**config.mk**
```make
export PLATFORM = asap7
export DESIGN_NAME = pheap_req_arb
export DESIGN_NICKNAME = d
export VERILOG_FILES = /design/src/rtl/pheap_req_arb_pkg.sv /design/src/rtl/pheap_req_arb_rr_arbiter.sv /design/src/rtl/pheap_req_arb.sv
export SDC_FILE = /design/constraint.sdc
export NUM_CORES = 1
export LEC_CHECK = 0
export ABC_AREA = 1
export BUFFER_PORTS_ARGS = -buffer_cell BUFx2_ASAP7_75t_R
export CORE_ASPECT_RATIO = 0.9
export CORE_MARGIN = 1
export CORE_UTILIZATION = 53
export CORNER = BC
export DETAILED_ROUTE_END_ITERATION = 10
export PLACE_DENSITY = 0.86
export SLEW_MARGIN = 5
export SYNTH_ARGS = -nofsm -noshare
export SYNTH_HDL_FRONTEND = slang
export SYNTH_SLANG_ARGS = --single-unit
export TNS_END_PERCENT = 20
```
**constraint.sdc**
```tcl
# times in ps, capacitances in fF
create_clock -name clk -period 973 [get_ports clk]
set_input_delay 97.3 -clock clk [delete_from_list [all_inputs] [get_ports clk]]
set_output_delay 97.3 -clock clk [all_outputs]
set_load 2 [all_outputs]
```
**src/rtl/pheap_req_arb_pkg.sv**
```systemverilog
`timescale 1ns/1ps
// Shared types for the pipelined heap: opcodes, level status, key/value record
// and the request front-end's state and response types.
package pheap_req_arb_pkg;

  localparam int KEY_W = 8;
  localparam int VAL_W = 8;
  localparam int ID_W  = 4;

  typedef enum logic [1:0] {
    LEQ     = 2'd0,
    DEQ     = 2'd1,
    ENQ_DEQ = 2'd2
  } opcode_t;

  typedef enum logic [1:0] {
    WAIT       = 2'd0,
    DONE       = 2'd1,
    NEXT_LEVEL = 2'd2
  } done_t;

  typedef struct packed {
    logic [KEY_W-1:0] key;
    logic [VAL_W-1:0] val;
  } kv_t;

  // An all-ones key sorts last, so it doubles as the "no entry" marker.
  localparam kv_t KV_EMPTY = '{key: '1, val: '0};

  typedef enum logic [2:0] {
    IDLE  = 3'd0,
    ISSUE = 3'd1,
    EXEC  = 3'd2,
    RESP  = 3'd3,
    GAP   = 3'd4
  } arb_state_t;

  typedef struct packed {
    logic [ID_W-1:0] id;
    kv_t             kv;
    logic            err;
  } resp_t;

endpackage

```
**src/rtl/pheap_req_arb_rr_arbiter.sv**
```systemverilog
`timescale 1ns/1ps
// Combinational round-robin pick: first valid request at or after ptr,
// wrapping modulo NUM_REQ. The caller owns and updates the pointer.
module pheap_req_arb_rr_arbiter #(
  parameter int NUM_REQ = 4,
  localparam int IDX_W  = $clog2(NUM_REQ)
) (
  input  logic [NUM_REQ-1:0] valid,
  input  logic [IDX_W-1:0]   ptr,
  input  logic               enable,
  output logic [NUM_REQ-1:0] grant,
  output logic [IDX_W-1:0]   idx,
  output logic               any
);

  int cand;

  always_comb begin
    grant = '0;
    idx   = '0;
    any   = 1'b0;
    cand  = 0;
    for (int k = 0; k < NUM_REQ; k++) begin
      cand = int'(ptr) + k;
      if (cand >= NUM_REQ) cand = cand - NUM_REQ;
      if (enable && !any && valid[cand]) begin
        any         = 1'b1;
        grant[cand] = 1'b1;
        idx         = IDX_W'(cand);
      end
    end
  end

endmodule

```
**src/rtl/pheap_req_arb.sv**
```systemverilog
`timescale 1ns/1ps
// Request front-end for the pipelined heap: round-robin client arbitration,
// full/empty screening, level-1 start/done handshake and response return.
module pheap_req_arb
  import pheap_req_arb_pkg::*;
#(
  parameter int NUM_REQ   = 4,
  parameter int ISSUE_GAP = 2,
  localparam int IDX_W    = $clog2(NUM_REQ)
) (
  input  logic                  clk,
  input  logic                  rst,
  input  logic [NUM_REQ-1:0]    req_valid,
  input  opcode_t [NUM_REQ-1:0] req_op,
  input  kv_t [NUM_REQ-1:0]     req_kv,
  output logic [NUM_REQ-1:0]    req_ready,
  output logic                  resp_valid,
  output logic [IDX_W-1:0]      resp_id,
  output kv_t                   resp_kv,
  output logic                  resp_err,
  output logic                  heap_start,
  output opcode_t               heap_op,
  output kv_t                   heap_in,
  input  done_t                 heap_done,
  input  kv_t                   heap_out,
  input  logic                  heap_full,
  input  logic                  heap_empty,
  output logic                  busy
);

  arb_state_t       state, state_nxt;
  logic [IDX_W-1:0] ptr;
  logic [IDX_W-1:0] grant_idx;
  logic [3:0]       gap_cnt;
  logic             grant_any, arb_en, reject, pass_thru;
  opcode_t          grant_op;
  kv_t              grant_kv;
  opcode_t          lat_op;
  kv_t              lat_kv;
  resp_t            lat_resp;
  logic             unused_id_hi;

  assign arb_en = (state == IDLE) && !rst;

  pheap_req_arb_rr_arbiter #(.NUM_REQ(NUM_REQ)) u_rr (
    .valid  (req_valid),
    .ptr    (ptr),
    .enable (arb_en),
    .grant  (req_ready),
    .idx    (grant_idx),
    .any    (grant_any)
  );

  assign grant_op  = req_op[grant_idx];
  assign grant_kv  = req_kv[grant_idx];
  assign reject    = (grant_op == LEQ && heap_full) || (grant_op == DEQ && heap_empty);
  assign pass_thru = (grant_op == ENQ_DEQ) && heap_empty;

  always_comb begin
    state_nxt  = state;
    heap_start = 1'b0;
    heap_op    = LEQ;
    heap_in    = KV_EMPTY;
    resp_valid = 1'b0;
    resp_id    = '0;
    resp_kv    = KV_EMPTY;
    resp_err   = 1'b0;
    busy       = (state != IDLE);
    case (state)
      IDLE: begin
        if (grant_any) state_nxt = (reject || pass_thru) ? RESP : ISSUE;
      end
      ISSUE: begin
        heap_start = 1'b1;
        heap_op    = lat_op;
        heap_in    = lat_kv;
        state_nxt  = EXEC;
      end
      EXEC: begin
        heap_op = lat_op;
        heap_in = lat_kv;
        if (heap_done != WAIT) state_nxt = RESP;
      end
      RESP: begin
        resp_valid = 1'b1;
        resp_id    = lat_resp.id[IDX_W-1:0];
        resp_kv    = lat_resp.kv;
        resp_err   = lat_resp.err;
        state_nxt  = (ISSUE_GAP == 0) ? IDLE : GAP;
      end
      GAP: begin
        if (gap_cnt <= 4'd1) state_nxt = IDLE;
      end
      default: state_nxt = IDLE;
    endcase
  end

  // Control registers: state, arbitration pointer, drain-gap counter.
  always_ff @(posedge clk) begin
    if (rst) begin
      state   <= IDLE;
      ptr     <= '0;
      gap_cnt <= '0;
    end else begin
      state <= state_nxt;
      if (state == IDLE && grant_any)
        ptr <= (grant_idx == IDX_W'(NUM_REQ - 1)) ? '0 : grant_idx + 1'b1;
      if (state == RESP)
        gap_cnt <= 4'(ISSUE_GAP);
      else if (state == GAP)
        gap_cnt <= gap_cnt - 4'd1;
    end
  end

  // Request/response payload; outputs are gated by state so these need no reset.
  always_ff @(posedge clk) begin
    if (state == IDLE && grant_any) begin
      lat_op       <= grant_op;
      lat_kv       <= grant_kv;
      lat_resp.id  <= ID_W'(grant_idx);
      lat_resp.err <= reject;
      lat_resp.kv  <= reject ? KV_EMPTY : grant_kv;
    end else if (state == EXEC && heap_done != WAIT) begin
      // A plain enqueue has nothing to hand back.
      lat_resp.kv <= (lat_op == LEQ) ? KV_EMPTY : heap_out;
    end
  end

  assign unused_id_hi = ^lat_resp.id;

endmodule

```
==> out/metrics.yaml, run 1 <==
setup_path:
  worstSetupStartpointType: "flip-flop"
  critPathArrivalTime_ps: 460
  path_max_fanout: 26
  cp_data_required_time_ps: 876
  end_kind: "output port"
  crit_type: "flip-flop to output port"
placement:
  dpl.hpwl_mm: 1.01
  io_buffers: 141
  place_congestion: 0.587
  place_inst: 652
die:
  dieHeight_um: 11.6
  coreArea_sq_um: 100
  core.rowCount: 35
  dieWidth_um: 12.6
  io_pins: 142
  initial_core_util: 0.537
  dieArea_sq_um: 146
clocking:
  numCtsBuffers: 5
  cts_tree: "done"
  htree_levels: 2
  cts_hold_buffers: 0
  clock-sinks: 46
  clkLatencyLatePin_ps: 42
  clkTransAtPathRegs_ps: 33
  clockBufferDepth: 2
  root_buffer: "BUFx2"
  cts_setup_buffers: 0
  cts_resized: 0
timing:
  slew_viol_final: 0
  setup_viol: 0
  worst_clock_skew_ps: 4.13
  rsz0062_at_grt: "false"
  fmax_ghz: 1.80
  setup-tns-final_ps: 0
  post-route-min-period_ps: 557
  fin_crit_sh: 0.573
  tightest_slew_ps: 218
  finalHoldViolations: 0
  slew_headroom: 0.319
logic_synthesis:
  synth_nets: 563
  yosys.cell_types.count: 28
  synth_area_sq_um: 53.8
  ys_ff_latch: 46
  syn_avg_cell_area_sq_um: 0.116
  synthesis.yosys.warnings: 1
  synth.area.top_cells: "DFFHQNx1, AOI21x1, NAND2x1"
  yosysSeqAreaShare: 0.250
  yosysTopAreaCell: "DFFHQNx1"
  synthCells: 465
  synth.top_cell.area_share: 0.250
drt:
  post_drt_via_cell_ratio: 6.64
  drt_iter0_markers: 58
  vias: 4383
  dr.pass1.iters: 4
  drc: 0
  postRouteAntennaNets: 0
  wl_mm: 1.21
  drt-wirelength-per-cell_um: 1.84
global_route:
  grt_usage: 0.101
  busiest_layer: "M2"
  grt_pass1_wl_mm: 1.95
  gr-usage-m4: 0.0381
  grt.m3_usage: 0.183
  grt_overflow: 0
  m2_usage: 0.234
  grt_pass1_vias: 4240
  grt_max_degree: 55
finish:
  diodes: 0
  most-common-layout-cells: "BUFx2, NAND2x1, NOR2x1, AOI21x1, OAI21x1"
  final_common_cell: "BUFx2"
  final_nets: 687
  final_cells: 660
  fillers: 548
  drive_above_1_share: 0.342
  syn2layout_area_growth_pct: 20.2
worst_hold_path:
  hold_path.class: "flip-flop to flip-flop"
job:
  drv_cap: 0
status:
  status: "finished, final reports clean"
synth_stat cells, drive strengths merged:
| cell | count |
|---|---|
| AND2 | 15 |
| AND3 | 24 |
| AND4 | 1 |
| AO21 | 21 |
| AOI21 | 57 |
| AOI211 | 1 |
| AOI22 | 11 |
| BUF | 24 |
| DFFHQN | 46 |
| INV | 48 |
| NAND2 | 72 |
| NAND3 | 5 |
| NOR2 | 62 |
| NOR3 | 4 |
| OA21 | 21 |
| OA211 | 1 |
| OAI21 | 49 |
| OR4 | 2 |
| XOR2 | 1 |
registers in the layout (all words and copies together) (netlist names):
register and flops:
gap_cnt 4, lat_kv 16, lat_op 2, lat_resp 19, ptr 2, state 3
per-layer routing:
metal / up-vias / wire (um)
M4: 75 / 157
M2: 2216 / 450
M7: - / 0
M5: 0 / 71
M6: 0 / 0
M1: 1782 / -
M3: 310 / 532
metrics by stage:
| step | instance area [sq um] | setup WS, ps | hold WS (ps) | utilization |
|---|---|---|---|---|
| final | 64.6 | 416 | 38.9 | 0.646 |
| after detailed placement | 64.0 | 470 | 37.8 | 0.640 |
| after global placement | 64.0 | 477 | 37.6 | 0.640 |
| after global routing | 64.6 | 403 | 41.1 | 0.646 |
| after CTS | 64.6 | 423 | 39.4 | 0.646 |
| after floorplan | 53.8 | 581 | 36.7 | - |
logic make-up (layout without fill, tap and decap cells):
family	count (synthesis)	count (layout)	synth area share
compound gates	161	161	0.339
simple gates	185	185	0.328
buf+inv	72	197	0.0806
flops	46	46	0.250
xor+xnor	1	1	0.00298
worst paths after layout:
path                                      startpoint                endpoint  slack, ps  depth (start not counted)
worst max register to register   ptr[0]$_SDFFE_PP0P_  lat_resp[11]$_DFFE_PP_        515                         14
worst max-delay path             ptr[0]$_SDFFE_PP0P_            req_ready[2]        416                         11
worst min register to register  lat_kv[12]$_DFFE_PP_    lat_kv[12]$_DFFE_PP_         39                          1
worst min-delay path            lat_kv[12]$_DFFE_PP_    lat_kv[12]$_DFFE_PP_         39                          1
worst max-delay path, stage by stage, from the launching register on:
cell and delay [ps]:
DFFHQNx1 81, INVx2 37, NAND2x1 16, AOI21x1 16, NOR2x1 18, NOR2x2 21
NOR2x1 16, INVx1 14, OAI21x1 20, NAND2x2 55, NOR2x1 72, BUFx2 34
layout make-up:
class | instances | area [sq um] | share of cell area
repair buffers | 141 | 10.3 | 0.159
clock buffers | 5 | 0.365 | 0.00564
flip-flops and latches | 46 | 13.4 | 0.208
multi-input cells | 347 | 36.1 | 0.558
inverters | 48 | 2.20 | 0.0341
clock inverters | 3 | 0.248 | 0.00384
well taps | 70 | 2.04 | 0.0316
Power of run 1 is not shown: default switching activity piles up to over one toggle a cycle in this logic, so the estimate is an artifact.
==> run 2, diff against run 1 <==
==> constraint.sdc (replaced) <==
# times in ps, capacitances in fF
create_clock -name clk -period 585 [get_ports clk]
set_input_delay 58.5 -clock clk [delete_from_list [all_inputs] [get_ports clk]]
set_output_delay 58.5 -clock clk [all_outputs]
set_load 2 [all_outputs]
==> out/metrics.yaml, run 2 (synthesis results as in run 1) <==
die:
  dieHeight_um: 11.6  # unchanged
  dieWidth_um: 12.6  # unchanged
  initial_core_util: 0.537  # unchanged
  core.rowCount: 35  # unchanged
  dieArea_sq_um: 146  # unchanged
  io_pins: 142  # unchanged
  coreArea_sq_um: 100  # unchanged
worst_hold_path:
  hold_path.class: "primary input to flip-flop"  # was flip-flop to flip-flop
  hold_start: "rst"  # was lat_kv[12]$_DFFE_PP_
global_route:
  grt_pass1_vias: 4304  # was 4240
  grt_usage: 0.102  # was 0.101
  grt_pass1_wl_mm: 1.99  # was 1.95 mm
  grt_max_degree: 55  # unchanged
  grt_overflow: 0  # unchanged
finish:
  diodes: 0  # unchanged
  fillers: 535  # was 548
  largest_reg_flops: 19  # unchanged
  syn2layout_area_growth_pct: 20.7  # was 20.2%
  most-common-layout-cells: "BUFx2, NAND2x1, NOR2x1, AOI21x1, OAI21x1"  # unchanged
  utilization: 0.649  # was 0.646
  final_common_cell: "BUFx2"  # unchanged
  final_nets: 687  # unchanged
  regMostFlops: "lat_resp"  # unchanged
  drive_above_1_share: 0.341  # was 0.342
  reg_top3: "lat_resp x19, lat_kv x16, gap_cnt x4"  # unchanged
setup_path:
  reg2reg_from: "ptr[0]$_SDFFE_PP0P_"  # unchanged
  crit_type: "flip-flop to output port"  # unchanged
  cp_top_family: "simple AND/OR/NAND/NOR gates"  # unchanged
  path_max_fanout: 26  # unchanged
  cp_common_cell: "NOR2x1"  # unchanged
  end_kind: "output port"  # unchanged
  cp_data_required_time_ps: 527  # was 876 ps
  critPathArrivalTime_ps: 452  # was 460 ps
  path_buf_inv: 3  # unchanged
  crit_path_start: "ptr[0]$_SDFFE_PP0P_"  # unchanged
  worstSetupStartpointType: "flip-flop"  # unchanged
  slowest_stage: "DFFHQNx1"  # unchanged
  crit_path_cell_trace: "INVx2, NAND2x1, AOI21x1, NOR2x1, NOR2x2, NOR2x1, INVx1, OAI21x1, NAND2x2, NOR2x1, BUFx2"  # unchanged
  cpPeakStageDelay_ps: 80  # was 81 ps
timing:
  worst_clock_skew_ps: 2.91  # was 4.13 ps
  fin_crit_sh: 0.873
  rsz0062_at_grt: "false"  # unchanged
  setup-tns-final_ps: 0  # unchanged
  fin_ws_ps: 74.4  # was 416 ps
  post-route-min-period_ps: 511
  slew_viol_final: 0  # unchanged
  fmax_ghz: 1.96
  slew_headroom: 0.339  # was 0.319
  finalHoldViolations: 0  # unchanged
  tightest_slew_ps: 212  # was 218 ps
  setup_viol: 0  # unchanged
  holdWs_ps: 29.6  # was 38.9 ps
clocking:
  cts_resized: 0  # unchanged
  clkLatencyLatePin_ps: 40  # was 42 ps
  clockBufferDepth: 2  # unchanged
  cts_setup_buffers: 0  # unchanged
  clock-sinks: 46  # unchanged
  cts_hold_buffers: 0  # unchanged
  clkTransAtPathRegs_ps: 29  # was 33 ps
  cts_tree: "done"  # unchanged
  root_buffer: "BUFx2"  # unchanged
  numCtsBuffers: 5  # unchanged
  htree_levels: 2  # unchanged
status:
  status: "finished, final reports clean"  # unchanged
drt:
  drt_iter0_markers: 125  # was 58
  drc: 0  # unchanged
  dr.pass1.iters: 3  # was 4
  post_drt_via_cell_ratio: 6.73  # was 6.64
  drt-wirelength-per-cell_um: 1.86  # was 1.84 um
  postRouteAntennaNets: 0  # unchanged
  wl_mm: 1.23  # was 1.21 mm
  vias: 4432  # was 4383
placement:
  io_buffers: 141  # unchanged
  dpl.hpwl_mm: 1.02  # was 1.01 mm
  dp_slack_ps: 130  # was 470 ps
  place_congestion: 0.590  # was 0.587
job:
  drv_cap: 0  # unchanged
==> run 2: final timing paths <==
kind,to,slack [ps],cells after the start
setup / recovery,req_ready[2],74,11
hold / removal,ptr[1]$_SDFFE_PP0P_,30,2
setup reg to reg,lat_resp[15]$_DFFE_PP_,133,14
hold reg to reg,lat_kv[13]$_DFFE_PP_,39,1
==> run 2: cell type report <==
type                       count  area, sq um  area share
sequential                    46         13.4       0.207
inverter                      48         2.20      0.0339
multi-input combinational    347         36.1       0.556
timing repair buffer         141         10.3       0.158
clock buffer                   7        0.875      0.0135
tap                           70         2.04      0.0315
==> run 2: worst register-to-register path, stage delays in order, from the launching register on <==
cell	delay (ps)
DFFHQNx1	80
INVx2	38
NAND2x1	18
AOI21x1	17
NOR2x1	19
NOR2x2	20
NOR2x1	16
INVx1	14
OAI21x1	19
NAND2x2	52
NOR2x1	82
AOI21x1	33
AOI21x1	16
OAI21x1	13
OAI21x1	12
==> run 2: through the flow <==
step           std cells  instance area [sq um]
3_5_place_dp         652                   64.0
4_1_cts              659                   64.9
6_report             659                   64.9
2_1_floorplan        465                   53.8
5_1_grt              659                   64.9
3_3_place_gp         652                   64.0
==> run 2: per-layer routing <==
metal,routed length (um),share of wire,GRT usage
M3,553,0.45,0.192
M5,62,0.051,0.0335
M4,150,0.12,0.0371
M2,458,0.37,0.237
M7,0,0,0
M6,0,0,0
Power of run 2 is left out for the same reason.
==> run 3, diff against run 2 <==
--- a/config.mk
+++ b/config.mk
@@ -12,7 +12,7 @@
 export CORE_UTILIZATION = 53
 export CORNER = BC
 export DETAILED_ROUTE_END_ITERATION = 10
-export PLACE_DENSITY = 0.86
+export PLACE_DENSITY = 0.89
 export SLEW_MARGIN = 5
 export SYNTH_ARGS = -nofsm -noshare
 export SYNTH_HDL_FRONTEND = slang
==> out/metrics.yaml, run 3 (synthesis results as in run 1) <==
setup_path:
  cp_common_cell: "NOR2x1"  # unchanged
  crit_path_cell_trace: "INVx2, NAND2x1, AOI21x1, NOR2x1, NOR2x2, NOR2x1, INVx1, OAI21x1, NAND2x2, NOR2x1, BUFx2"  # unchanged
  cp_top_family: "simple AND/OR/NAND/NOR gates"  # unchanged
  regToRegEndpoint: "lat_resp[10]$_DFFE_PP_"  # was lat_resp[15]$_DFFE_PP_
  cp.depth: 11  # unchanged
  reg2reg_setup_slack_ps: 129  # was 133 ps
  path_max_fanout: 26  # unchanged
  path_buf_inv: 3  # unchanged
  cp_data_required_time_ps: 527  # about the same
  reg2reg_from: "ptr[0]$_SDFFE_PP0P_"  # unchanged
  reg2regPathDepth: 14  # unchanged
  end_kind: "output port"  # unchanged
  worstSetupStartpointType: "flip-flop"  # unchanged
  slowest_stage: "DFFHQNx1"  # unchanged
  crit_path_start: "ptr[0]$_SDFFE_PP0P_"  # unchanged
  crit_type: "flip-flop to output port"  # unchanged
  crit_path_end: "req_ready[2]"  # unchanged
  critPathArrivalTime_ps: 454  # was 452 ps
  cpPeakStageDelay_ps: 81  # was 80 ps
die:
  dieWidth_um: 12.6  # unchanged
  dieHeight_um: 11.6  # unchanged
  coreArea_sq_um: 100  # unchanged
  io_pins: 142  # unchanged
  initial_core_util: 0.537  # unchanged
  dieArea_sq_um: 146  # unchanged
  core.rowCount: 35  # unchanged
drt:
  post_drt_via_cell_ratio: 6.74  # was 6.73
  postRouteAntennaNets: 0  # unchanged
  drc: 0  # unchanged
  drt_iter0_markers: 63  # was 125
  wl_mm: 1.25  # was 1.23 mm
  vias: 4447  # was 4432
  dr.pass1.iters: 3  # unchanged
  drt-wirelength-per-cell_um: 1.89  # was 1.86 um
timing:
  slew_viol_final: 0  # unchanged
  setup-tns-final_ps: 0  # unchanged
  slew_headroom: 0.349  # was 0.339
  rsz0062_at_grt: "false"  # unchanged
  setup_viol: 0  # unchanged
  tightest_slew_ps: 208  # was 212 ps
  worst_clock_skew_ps: 4.49  # was 2.91 ps
  post-route-min-period_ps: 513  # was 511 ps
  fin_crit_sh: 0.877  # was 0.873
  fmax_ghz: 1.95  # was 1.96 GHz
  finalHoldViolations: 0  # unchanged
clocking:
  clkTransAtPathRegs_ps: 32  # was 29 ps
  numCtsBuffers: 5  # unchanged
  clkLatencyLatePin_ps: 41  # was 40 ps
  htree_levels: 2  # unchanged
  clockBufferDepth: 2  # unchanged
  root_buffer: "BUFx2"  # unchanged
  clock-sinks: 46  # unchanged
  cts_resized: 0  # unchanged
  cts_tree: "done"  # unchanged
  cts_setup_buffers: 0  # unchanged
  cts_hold_buffers: 0  # unchanged
global_route:
  grt_pass1_vias: 4379  # was 4304
  grt_overflow: 0  # unchanged
  grt_max_degree: 55  # unchanged
  grt_usage: 0.104  # was 0.102
  grt_pass1_wl_mm: 2.04  # was 1.99 mm
finish:
  fillers: 520  # was 535
  largest_reg_flops: 19  # unchanged
  regMostFlops: "lat_resp"  # unchanged
  final_common_cell: "BUFx2"  # unchanged
  most-common-layout-cells: "BUFx2, NAND2x1, NOR2x1, AOI21x1, OAI21x1"  # unchanged
  diodes: 0  # unchanged
  final_nets: 687  # unchanged
  reg_top3: "lat_resp x19, lat_kv x16, gap_cnt x4"  # unchanged
  syn2layout_area_growth_pct: 20.8  # was 20.7%
  drive_above_1_share: 0.342  # was 0.341
worst_hold_path:
  hold_path.class: "primary input to flip-flop"  # unchanged
status:
  status: "finished, final reports clean"  # unchanged
placement:
  place_congestion: 0.581  # was 0.590
  io_buffers: 141  # unchanged
  dpl.hpwl_mm: 1.05  # was 1.02 mm
job:
  drv_cap: 0  # unchanged
run 3: changes by cell type in the layout (fill, tap and decap cells not counted), sizes merged:
cell and delta:
INV +1
run 3: routing by layer:
metal / track usage / wire length [um]
M7: 0 / 0
M2: 0.235 / 454
M6: 0 / 0
M3: 0.196 / 568
M4: 0.0357 / 139
M5: 0.0431 / 87
run 3: cell type report:
class / count / area [sq um] / area share
tap: 70 / 2.04 / 0.0314
clock inverter: 1 / 0.0729 / 0.00112
sequential: 46 / 13.4 / 0.207
clock buffer: 7 / 0.875 / 0.0135
inverter: 48 / 2.20 / 0.0339
multi-input combinational: 347 / 36.1 / 0.555
timing repair buffer: 141 / 10.3 / 0.158
run 3: worst min-delay path by stage:
| stage | start | to | slack (ps) | cells after the start |
|---|---|---|---|---|
| 6_report | rst | ptr[1]$_SDFFE_PP0P_ | 28 | 2 |
| 5_1_grt | rst | ptr[1]$_SDFFE_PP0P_ | 28 | 2 |
| 4_1_cts | rst | ptr[1]$_SDFFE_PP0P_ | 29 | 2 |
| 3_5_place_dp | lat_kv[14]$_DFFE_PP_ | lat_kv[14]$_DFFE_PP_ | 38 | 1 |
| 3_3_place_gp | lat_kv[12]$_DFFE_PP_ | lat_kv[12]$_DFFE_PP_ | 37 | 1 |
| 2_1_floorplan | lat_kv[10]$_DFFE_PP_ | lat_kv[10]$_DFFE_PP_ | 37 | 1 |
run 3: metrics by stage:
step                      cells  instance area [sq um]  setup WS (ps)  utilization  hold slack [ps]
after global routing        660                   65.0           56.2        0.649             27.8
after CTS                   660                   65.0           78.4        0.649             28.8
after global placement      652                   64.0            135        0.640             37.4
after detailed placement    652                   64.0            127        0.640             37.5
final                       660                   65.0           72.2        0.649             27.8
after floorplan             465                   53.8            257            -             36.7
run 3: worst reg2reg max path: stages (launching register included):
cell,delay (ps)
DFFHQNx1,81
INVx2,38
NAND2x1,17
AOI21x1,16
NOR2x1,18
NOR2x2,21
NOR2x1,17
INVx1,14
OAI21x1,19
NAND2x2,54
NOR2x1,80
AOI21x1,32
AOI21x1,17
OAI21x1,13
OAI21x1,13
Power of run 3 is left out for the same reason.
